## config.mk

```make
export PLATFORM = ihp-sg13g2
export DESIGN_NAME = pipe_memory_writeback
export DESIGN_NICKNAME = d
export VERILOG_FILES = /design/src/rtl/pipe_memory_writeback.sv
export SDC_FILE = /design/constraint.sdc
export NUM_CORES = 1
export LEC_CHECK = 0
export BUFFER_PORTS_ARGS = -buffer_cell sg13g2_buf_2
export CELL_PAD_IN_SITES_DETAIL_PLACEMENT = 2
export CELL_PAD_IN_SITES_GLOBAL_PLACEMENT = 2
export CORE_MARGIN = 22
export CORE_UTILIZATION = 37
export DETAILED_ROUTE_END_ITERATION = 16
export PLACE_DENSITY = 0.85
export SLEW_MARGIN = 20
export SYNTH_ARGS = -nofsm -noshare
export SYNTH_HDL_FRONTEND = slang
export SYNTH_SLANG_ARGS = --single-unit
```

## constraint.sdc

```tcl
create_clock -name clk -period 2.4 [get_ports clk]
set_input_delay 0.48 -clock clk [delete_from_list [all_inputs] [get_ports clk]]
set_output_delay 0.48 -clock clk [all_outputs]
set_load 0.05 [all_outputs]
```

## src/rtl/pipe_memory_writeback.sv

```systemverilog
// Memory/writeback stage: runs the data-bus access for loads and stores,
// aligns and extends load data, and issues the single register-file write
// for the retiring instruction. Holds the pipe while a bus access is open.
module pipe_memory_writeback #(
    parameter int TIMEOUT_CYCLES = 255,
    parameter int TIMEOUT_WIDTH  = 8
) (
    input  logic        clk,
    input  logic        rst,
    input  logic        stepPipe,
    input  logic [31:0] currentInstruction,
    input  logic        operationResultStoreEnable,
    input  logic [31:0] operationResult,
    input  logic        memoryEnable,
    input  logic        memoryWriteEnable,
    input  logic [3:0]  memoryByteSelect,
    input  logic [31:0] memoryAddress,
    input  logic [31:0] fullMemoryAddress,
    input  logic [31:0] memoryWriteData,
    output logic [31:0] busAddress,
    output logic        busEnable,
    output logic        busWriteEnable,
    output logic [3:0]  busByteSelect,
    output logic [31:0] busDataWrite,
    input  logic [31:0] busDataRead,
    input  logic        busBusy,
    output logic        currentPipeStall,
    output logic        active,
    output logic        registerWriteEnable,
    output logic [4:0]  registerWriteAddress,
    output logic [31:0] registerWriteData,
    output logic        loadStoreTimeout
);

    typedef enum logic [1:0] {IDLE, REQUEST, WRITEBACK} stateT;

    stateT state;
    stateT nextState;

    // Instruction fields captured on acceptance (stage p0) and load data (p1)
    logic [4:0]  rdP0;
    logic [2:0]  funct3P0;
    logic [31:0] resultP0;
    logic        writeP0;
    logic        isLoadP0;
    logic [3:0]  byteSelP0;
    logic [31:0] addrP0;
    logic [1:0]  offsetP0;
    logic [31:0] writeDataP0;
    logic [31:0] readDataP1;

    logic [TIMEOUT_WIDTH-1:0] timeoutCount;
    logic [TIMEOUT_WIDTH-1:0] countNext;
    logic                     accept;
    logic                     expire;

    // Instruction bits and address bits this stage never looks at
    logic unusedInputs;
    assign unusedInputs = ^{currentInstruction[31:15], currentInstruction[6:0],
                            fullMemoryAddress[31:2]};

    // A new instruction is taken whenever the stage is not stalled
    assign accept    = stepPipe && (state != REQUEST);
    assign countNext = timeoutCount + TIMEOUT_WIDTH'(1);
    assign expire    = busBusy && (countNext == TIMEOUT_WIDTH'(TIMEOUT_CYCLES));

    // Shift the read word down to the addressed byte, then extend per funct3
    function automatic logic [31:0] loadAlign(input logic [31:0] raw,
                                              input logic [1:0]  offset,
                                              input logic [2:0]  funct3);
        logic        [31:0] shifted;
        logic signed [7:0]  sByte;
        logic signed [15:0] sHalf;
        shifted = raw >> {offset, 3'b000};
        sByte   = shifted[7:0];
        sHalf   = shifted[15:0];
        case (funct3)
            3'b000:  loadAlign = 32'(sByte);
            3'b001:  loadAlign = 32'(sHalf);
            3'b010:  loadAlign = shifted;
            3'b100:  loadAlign = {24'd0, shifted[7:0]};
            3'b101:  loadAlign = {16'd0, shifted[15:0]};
            default: loadAlign = 32'd0;
        endcase
    endfunction

    // Control state: FSM, active flag, timeout counter and timeout pulse
    always_ff @(posedge clk or negedge rst) begin
        if (!rst) begin
            state            <= IDLE;
            active           <= 1'b0;
            loadStoreTimeout <= 1'b0;
            timeoutCount     <= '0;
        end else begin
            state            <= nextState;
            active           <= accept || (nextState != IDLE);
            loadStoreTimeout <= (state == REQUEST) && expire;
            if (accept && memoryEnable) begin
                timeoutCount <= '0;
            end else if ((state == REQUEST) && busBusy) begin
                timeoutCount <= countNext;
            end
        end
    end

    // Datapath capture: instruction latches on accept, read data on completion
    always_ff @(posedge clk) begin
        if (accept) begin
            rdP0        <= currentInstruction[11:7];
            funct3P0    <= currentInstruction[14:12];
            resultP0    <= operationResult;
            writeP0     <= memoryWriteEnable;
            isLoadP0    <= memoryEnable && !memoryWriteEnable;
            byteSelP0   <= memoryByteSelect;
            addrP0      <= memoryAddress;
            offsetP0    <= fullMemoryAddress[1:0];
            writeDataP0 <= memoryWriteData;
        end
        if ((state == REQUEST) && !busBusy) begin
            readDataP1 <= busDataRead;
        end
    end

    // Next-state decode and state-derived bus / register-file outputs
    always_comb begin
        nextState            = state;
        busEnable            = 1'b0;
        busWriteEnable       = 1'b0;
        busAddress           = '0;
        busByteSelect        = '0;
        busDataWrite         = '0;
        currentPipeStall     = 1'b0;
        registerWriteEnable  = 1'b0;
        registerWriteAddress = '0;
        registerWriteData    = '0;
        case (state)
            IDLE, WRITEBACK: begin
                if (state == WRITEBACK) begin
                    registerWriteEnable  = (rdP0 != 5'd0);
                    registerWriteAddress = rdP0;
                    registerWriteData    = isLoadP0 ? loadAlign(readDataP1, offsetP0, funct3P0)
                                                    : resultP0;
                end
                nextState = IDLE;
                if (accept) begin
                    if (memoryEnable) begin
                        nextState = REQUEST;
                    end else if (operationResultStoreEnable) begin
                        nextState = WRITEBACK;
                    end
                end
            end
            REQUEST: begin
                busEnable        = 1'b1;
                busWriteEnable   = writeP0;
                busAddress       = addrP0;
                busByteSelect    = byteSelP0;
                busDataWrite     = writeDataP0;
                currentPipeStall = 1'b1;
                if (!busBusy) begin
                    nextState = writeP0 ? IDLE : WRITEBACK;
                end else if (expire) begin
                    nextState = IDLE;
                end
            end
            default: nextState = IDLE;
        endcase
    end

endmodule
```

* After elaboration in Yosys (flattened, before gate mapping)
Cells that the tools add are included.
Storage, ports and cells: word-level logic and storage cells 62, bits in registers 156, output and inout bits 111, input port bits 203
Operators by class: mux-type cells 22, reductions and logical operators 16, shifts and indexed selects 1, $add $sub $neg 1, equality and inequality tests 8
Operator list (count):
- two-way mux 32 bit | 5
- one-hot mux 32 bit (5 select lines) | 1
- right shift 32 x 5 -> 32 bit | 1
- two-way mux 8 bit | 2
- two-way mux 2 bit | 6
- two-way mux 5 bit | 2
- adder 8 x 1 -> 8 bit (second input constant) | 1
- == test 8 bit (second input constant) | 1
- logical AND 1 bit | 7
- == test 3 bit (second input constant) | 2
- nonzero test 5 bit | 1
- two-way mux 1 bit | 4
- two-way mux 4 bit | 1
- one-hot mux 2 bit (2 select lines) | 1
- nonzero test 2 bit | 2
- == test 3 x 1 -> 1 bit (second input constant) | 1
- == test 3 x 2 -> 1 bit (second input constant) | 1
- logical NOT 3 bit | 1
- == test 2 x 1 -> 1 bit (second input constant) | 1
- == test 2 bit (second input constant) | 1
- logical NOT 1 bit | 2
- logical NOT 2 bit | 1
- inequality test 2 x 1 -> 1 bit (second input constant) | 1
- OR reduction 2 bit | 1
- logical OR 1 bit | 1

* Depth between registers and ports, before layout
Gate-level depths: netlist (run 1).
depth in word-level cells 8, depth in mapped cells 8, depth with buffers taken out 5

* Worst setup path after synthesis (run 1)
OpenSTA, ideal clock, no wires.
kind register to output, from register funct3P0[0], to output registerWriteData[10], cell stages (with the launch flop) 8, slack 0.816 ns, arrival time 1.104 ns, buffers on the path 3, required time 1.920 ns, cells stage by stage dfrbpq_1 -> buf_16 -> or2_1 -> buf_4 -> mux2_1 -> buf_4 -> o21ai_1 -> nor2b_1
Between the ends: cells in the longest elaborated chain, start to end 5, elaborated cells on any way between the ends 9, classes of those cells eq/ne (4); mux (4); reduce/logical (1)
Ends and longest elaborated chain:
- start, declared | line 42 | logic [2:0] funct3P0;
- start signal, assigned | line 110 | funct3P0 <= currentInstruction[14:12];
- == test 3 bit, or another cell as far along | line 77 | case (funct3)
- one-hot mux 32 bit (5 select lines) * | line 77
- two-way mux 32 bit * | line 141 | registerWriteData = isLoadP0 ? loadAlign(readDataP1, offsetP0, funct3P0)
- two-way mux 32 bit * | line 138 | if (state == WRITEBACK) begin
- two-way mux 32 bit * | line 136 | case (state)
- end, declared | line 31 | output logic [31:0] registerWriteData,
Every way passes the cells marked *; elsewhere a longest branch is shown, timed or not.

* Worst setup path after layout (run 1)
from register offsetP0[1], to output registerWriteData[8]
Between the ends: cells in the longest elaborated chain, start to end 5
Ends and longest elaborated chain:
- start, declared | line 48 | logic [1:0] offsetP0;
- start signal, assigned | line 116 | offsetP0 <= fullMemoryAddress[1:0];
- right shift 32 x 5 -> 32 bit | line 74 | shifted = raw >> {offset, 3'b000};
- one-hot mux 32 bit (5 select lines) | line 77
- two-way mux 32 bit | line 141
- two-way mux 32 bit | line 138
- two-way mux 32 bit | line 136
No other way between the ends.

==> flow_summary.json, run 1 <==
{
  "final_cell_mix": "buf_2, mux2_1, dfrbpq_1, tiehi, and2_1",
  "clock-root-buffer": "buf_8",
  "dr.pass1.iters": 4,
  "synth_seq_cells": 156,
  "final_core_util": 0.497,
  "wl_mm": 36.9,
  "synth_compound_area_frac": 0.0659,
  "critPathKind": "flip-flop to output pin",
  "syn_area_sq_um": 14000,
  "clockBufferDepth": 3,
  "crit_arrival_ps": 1750,
  "clk_pin_slew_worst_paths_ps": 20,
  "antenna_left": 0,
  "critPathMaxFanout": 8,
  "multi_input_area_sq_um": 5520,
  "metal4_length_um": 64,
  "nWellTaps": 0,
  "status": "finished with violations",
  "route.detailed.drc": 0,
  "yosysUniqueCellTypes": 37,
  "synth-simple-area-share": 0.0898,
  "vias_per_cell": 5.23,
  "die_w_um": 238,
  "r2r.worst_path.cells": 5,
  "antenna_found_initial": 0,
  "p_clk_frac": 0.325,
  "via_count": 5713,
  "cts_buffers": 49,
  "critical_path_required_ps": 1920,
  "yosys-top-cells-area": "dfrbpq_1, mux2_1, and2_1, buf_8, o21ai_1",
  "drive_gt1_frac": 0.300,
  "netSwitchingFraction": 0.223,
  "maxCapViolCount": 0,
  "areaGrowthSynthToFinish_pct": 32.9,
  "powerDensity_nw_per_um2": 477,
  "cpPeakStageDelay_ps": 300,
  "design.core.area_sq_um": 37400,
  "rr_startpoint": "state[0]",
  "cellInternalPower_mw": 6.88,
  "start_kind": "flip-flop",
  "cts_resized": 0,
  "die_area_sq_um": 56800,
  "layout_commonest_cell": "buf_2",
  "drv_fanout": 1,
  "antennaDiodeCount": 0,
  "htreeDepth": 5,
  "endpoint_kind": "output pin",
  "setup_violations": 0,
  "track_usage": 0.0859,
  "muxShareOfSynthArea": 0.234,
  "fill_cells": 2289,
  "ys_warn_count": 1,
  "tightestPinTransition_ps": 527,
  "insertion_delay_ps": 370,
  "seqCellArea_sq_um": 7640,
  "crit_top_cell": "nor2b_1",
  "drt_iter0_drc": 248,
  "seqPwrFrac": 0.499,
  "die_height_um": 238,
  "clock_skew_ps": 12.6,
  "wl_metal2_mm": 19.9,
  "period_minus_slack_ps": 2230,
  "grt_pass1_vias": 6703,
  "final_nets": 1293,
  "period_share": 0.930,
  "overflow": 0,
  "seq_area_frac_synth": 0.546,
  "highest_layer": "Metal4",
  "initial_utilization": 0.374,
  "failed_checks": "fanout limit",
  "cts_tree": "done",
  "cp_slowest_cell": "nor2b_1",
  "grt_pass1_wl_mm": 54.3,
  "finalHoldViolations": 0,
  "synthXorXnorAreaFrac": 0.00519,
  "route.metal3.wl_mm": 17.0,
  "grt_max_degree": 17,
  "r2r_slack_ps": 930,
  "portBuffers": 259,
  "hpwlAfterDp_mm": 30.2,
  "setup_ws_ps": 168,
  "path_cells": "buf_1 -> nor2b_1 -> a22oi_1 -> o21ai_1 -> nor2b_1 -> buf_2",
  "startpoint": "offsetP0[1]",
  "hold_class": "input pin to flip-flop",
  "synth_top_area_cell": "dfrbpq_1",
  "pre_cts_slack_ps": 499,
  "rsz0062_at_grt": "false",
  "syn_area_per_cell_sq_um": 22.4,
  "max_freq_ghz": 0.448,
  "comb_power_share": 0.175,
  "fp-row-count": 51,
  "p_leak_nw": 1290,
  "synth_comb_area_leader": "multiplexers",
  "yosysTopAreaCellShare": 0.546,
  "numClockSinks": 156,
  "pin_count": 314,
  "place.gp.congestion": 0.598,
  "wire_per_inst_um": 33.8,
  "rr_endpoint": "resultP0[6]",
  "postCtsHoldBufs": 0,
  "final_max_slew_viol_count": 0,
  "synthesis.instances": 625,
  "switchingPower_mw": 1.98,
  "max_slew_margin": 0.790,
  "cp-endpoint": "registerWriteData[8]",
  "peakVddDrop_mv": 4.23,
  "postCtsSetupBuffers": 0,
  "fin_setup_tns_ps": 0
}
[state kept, by name, summed over array words and instances, names as in the netlist]
name              count
offsetP0              2
resultP0             32
funct3P0              3
state                 2
writeDataP0          32
writeP0               1
byteSelP0             4
isLoadP0              1
active                1
readDataP1           32
loadStoreTimeout      1
rdP0                  5
timeoutCount          8
addrP0               32
[per-layer routing]
metal / track usage / vias up
Metal1: - / 3109
Metal2: 0.211 / 2592
Metal3: 0.140 / 12
Metal4: 0 / 0
Metal5: 0 / -
[cells by family (layout without fill, tap and decap cells)]
group           Yosys count  in the layout
flops                   156            156
xor+xnor                  5              5
buf+inv                  56            380
mux                     178            178
simple gates            138            138
compound gates           91             91
other cells               1            144
[cell usage after synthesis (all sizes together)]
master / n
dfrbpq: 156
nand3b: 2
o21ai: 36
or2: 4
inv: 8
xor2: 1
nor4: 3
and2: 74
xnor2: 4
a21o: 3
buf: 48
nand3: 4
tiehi: 1
mux4: 2
or4: 1
nor2b: 12
and3: 2
nand2b: 6
nand2: 6
a21oi: 36
a22oi: 16
nand4: 1
mux2: 176
nor3: 5
nor2: 18
[critical path: cells and delay by family (launching register included)]
kind | cells | cell delay, ps
AO/OA/AOI/OAI | 2 | 280
buffers and inverters | 2 | 380
flip-flops | 1 | 260
AND/OR/NAND/NOR | 2 | 470
[area by class of cell]
type	instances	share of cell area
repair buffers	319	0.150
clock inverters	4	0.00117
multi-input cells	412	0.297
flip-flops and latches	156	0.411
tie cells	144	0.0562
clock buffers	49	0.0809
inverters	8	0.00342
[stage by stage]
stage | power [mW] | hold slack, ps | instance area, sq um | cells
6_report | 8.86 | 292 | 18600 | 1092
3_5_place_dp | 6.00 | 299 | 17100 | 1039
3_3_place_gp | 5.95 | 289 | 17100 | 1039
5_1_grt | 9.20 | 246 | 18600 | 1092
4_1_cts | 8.92 | 257 | 18600 | 1092
2_1_floorplan | 5.57 | 271 | 15000 | 768
[power groups by stage]
stage	Combinational, mW	Sequential [mW]	Clock, mW
6_report	1.55	4.42	2.88
3_5_place_dp	1.55	4.45	0
2_1_floorplan	1.24	4.33	0
4_1_cts	1.56	4.43	2.93
5_1_grt	1.67	4.47	3.05
3_3_place_gp	1.52	4.44	0
[worst min-delay path by stage]
| stage | to | from | cells after the start | slack, ps |
|---|---|---|---|---|
| after floorplan | timeoutCount[7] | timeoutCount[7] | 1 | 270 |
| after global placement | timeoutCount[7] | timeoutCount[7] | 1 | 290 |
| after detailed placement | timeoutCount[7] | timeoutCount[7] | 1 | 300 |
| after CTS | addrP0[14] | memoryAddress[14] | 2 | 260 |
| after global routing | addrP0[7] | memoryAddress[7] | 2 | 250 |
| final | state[1] | operationResultStoreEnable | 3 | 290 |
Note: power is estimated with default switching activity, not from simulation.
==> inputs of run 2 (changes only) <==
CORE_MARGIN = default   (was 22)
==> run 2 against run 1 <==
  * The flow still finishes with violations (fanout limit)
  * Register-to-register slack got worse by 110 ps
  * Non-clock buffer count grew 5
  * Sequential power about the same
  * Clock skew decreased by 8.3 ps
  * Worst setup slack gained 26 ps
  * Hold slack got worse by 7.0 ps
  * Count of clock-buffer cells in the layout unchanged
  * Sequential share of layout area decreased by 0.17 points
==> flow_summary.json, run 2 (synthesis results as in run 1) <==
{
  "peakVddDrop_mv": 8.77,
  "numClockSinks": 156,
  "fin_setup_tns_ps": 0,
  "clk_pin_slew_worst_paths_ps": 30,
  "antenna_found_initial": 0,
  "fill_cells": 2295,
  "postCtsSetupBuffers": 0,
  "die_height_um": 229,
  "clockBufferDepth": 3,
  "antenna_left": 0,
  "final_core_util": 0.499,
  "grt_pass1_vias": 6830,
  "setup_violations": 0,
  "design.core.area_sq_um": 37400,
  "rsz0062_at_grt": "false",
  "final_max_slew_viol_count": 0,
  "crit_arrival_ps": 1730,
  "clock-root-buffer": "buf_8",
  "drive_gt1_frac": 0.306,
  "status": "finished with violations",
  "route.metal3.wl_mm": 16.7,
  "wire_per_inst_um": 33.2,
  "wl_mm": 36.4,
  "final_area_sq_um": 18700,
  "pre_cts_slack_ps": 413,
  "portBuffers": 259,
  "metal4_length_um": 218,
  "via_count": 5748,
  "clock_skew_ps": 4.29,
  "vias_per_cell": 5.24,
  "die_area_sq_um": 52600,
  "period_share": 0.919,
  "cts_tree": "done",
  "hpwlAfterDp_mm": 29.2,
  "fp-row-count": 51,
  "wl_metal2_mm": 19.5,
  "antennaDiodeCount": 0,
  "dr.pass1.iters": 4,
  "drv_fanout": 1,
  "max_slew_margin": 0.874,
  "htreeDepth": 5,
  "postCtsHoldBufs": 0,
  "setup_ws_ps": 195,
  "drt_iter0_drc": 246,
  "overflow": 0,
  "layout_commonest_cell": "buf_2",
  "maxCapViolCount": 0,
  "max_freq_ghz": 0.453,
  "areaGrowthSynthToFinish_pct": 33.5,
  "initial_utilization": 0.374,
  "final_nets": 1298,
  "hold_slack_ps": 285,
  "critPathMaxFanout": 8,
  "period_minus_slack_ps": 2210,
  "tightestPinTransition_ps": 317,
  "insertion_delay_ps": 370,
  "critPathKind": "flip-flop to output pin",
  "nWellTaps": 0,
  "place_area_sq_um": 17100,
  "track_usage": 0.0917,
  "die_w_um": 229,
  "failed_checks": "fanout limit",
  "final_cell_mix": "buf_2, mux2_1, dfrbpq_1, tiehi, and2_1",
  "place.gp.congestion": 0.594,
  "p_leak_nw": 1280,
  "endpoint_kind": "output pin",
  "finalHoldViolations": 0,
  "powerDensity_nw_per_um2": 476,
  "start_kind": "flip-flop",
  "hold_class": "input pin to flip-flop",
  "critical_path_required_ps": 1920,
  "grt_max_degree": 17,
  "grt_pass1_wl_mm": 53.6,
  "route.detailed.drc": 0,
  "cts_buffers": 49,
  "pin_count": 314
}
==> run 2: final timing paths <==
check	from	to	slack, ps	cells after the start
setup / recovery	offsetP0[1]	registerWriteData[9]	190	7
setup reg to reg	state[0]	resultP0[30]	820	6
max in group asynchronous	rst	state[0]	1780	2
min in group asynchronous	rst	timeoutCount[6]	320	1
hold / removal	operationResultStoreEnable	state[1]	290	3
hold reg to reg	timeoutCount[7]	timeoutCount[7]	310	1
==> run 2: layout make-up <==
cell class,count,area (sq um),area share
Clock inverter,4,21.8,0.00117
Timing Repair Buffer,324,2870,0.154
Multi-Input combinational cell,412,5520,0.296
Inverter,8,63.5,0.00340
Tie cell,144,1050,0.0560
Sequential cell,156,7640,0.410
Clock buffer,49,1500,0.0806
==> run 2: stage by stage <==
step	std cells	power, mW
2_1_floorplan	768	5.57
3_3_place_gp	1043	5.96
3_5_place_dp	1044	6.01
4_1_cts	1097	8.94
5_1_grt	1097	9.23
6_report	1097	8.89
==> run 2: layer usage <==
layer	part of all wire	track usage	up-vias
Metal1	-	-	3116
Metal2	0.54	0.220	2603
Metal3	0.46	0.153	29
Metal4	0.0060	0	0
Metal5	0	0	-
==> run 2: critical path, stage by stage (launching register included) <==
cell and delay, ps:
dfrbpq_2 250, buf_4 160, buf_2 170, mux2_1 170
a22oi_1 100, o21ai_1 200, nor2b_1 150, buf_2 150
==> run 2: power breakdown <==
part	switching, mW	internal [mW]
Combinational	0.824	0.748
Clock	0.910	1.98
Sequential	0.268	4.16
==> run 2: what timing repair did <==
action,CTS,global route
endpoints found under the setup margin,3,2
endpoints found under the hold margin,0,0
gates cloned,0,0
resized for setup,1,2
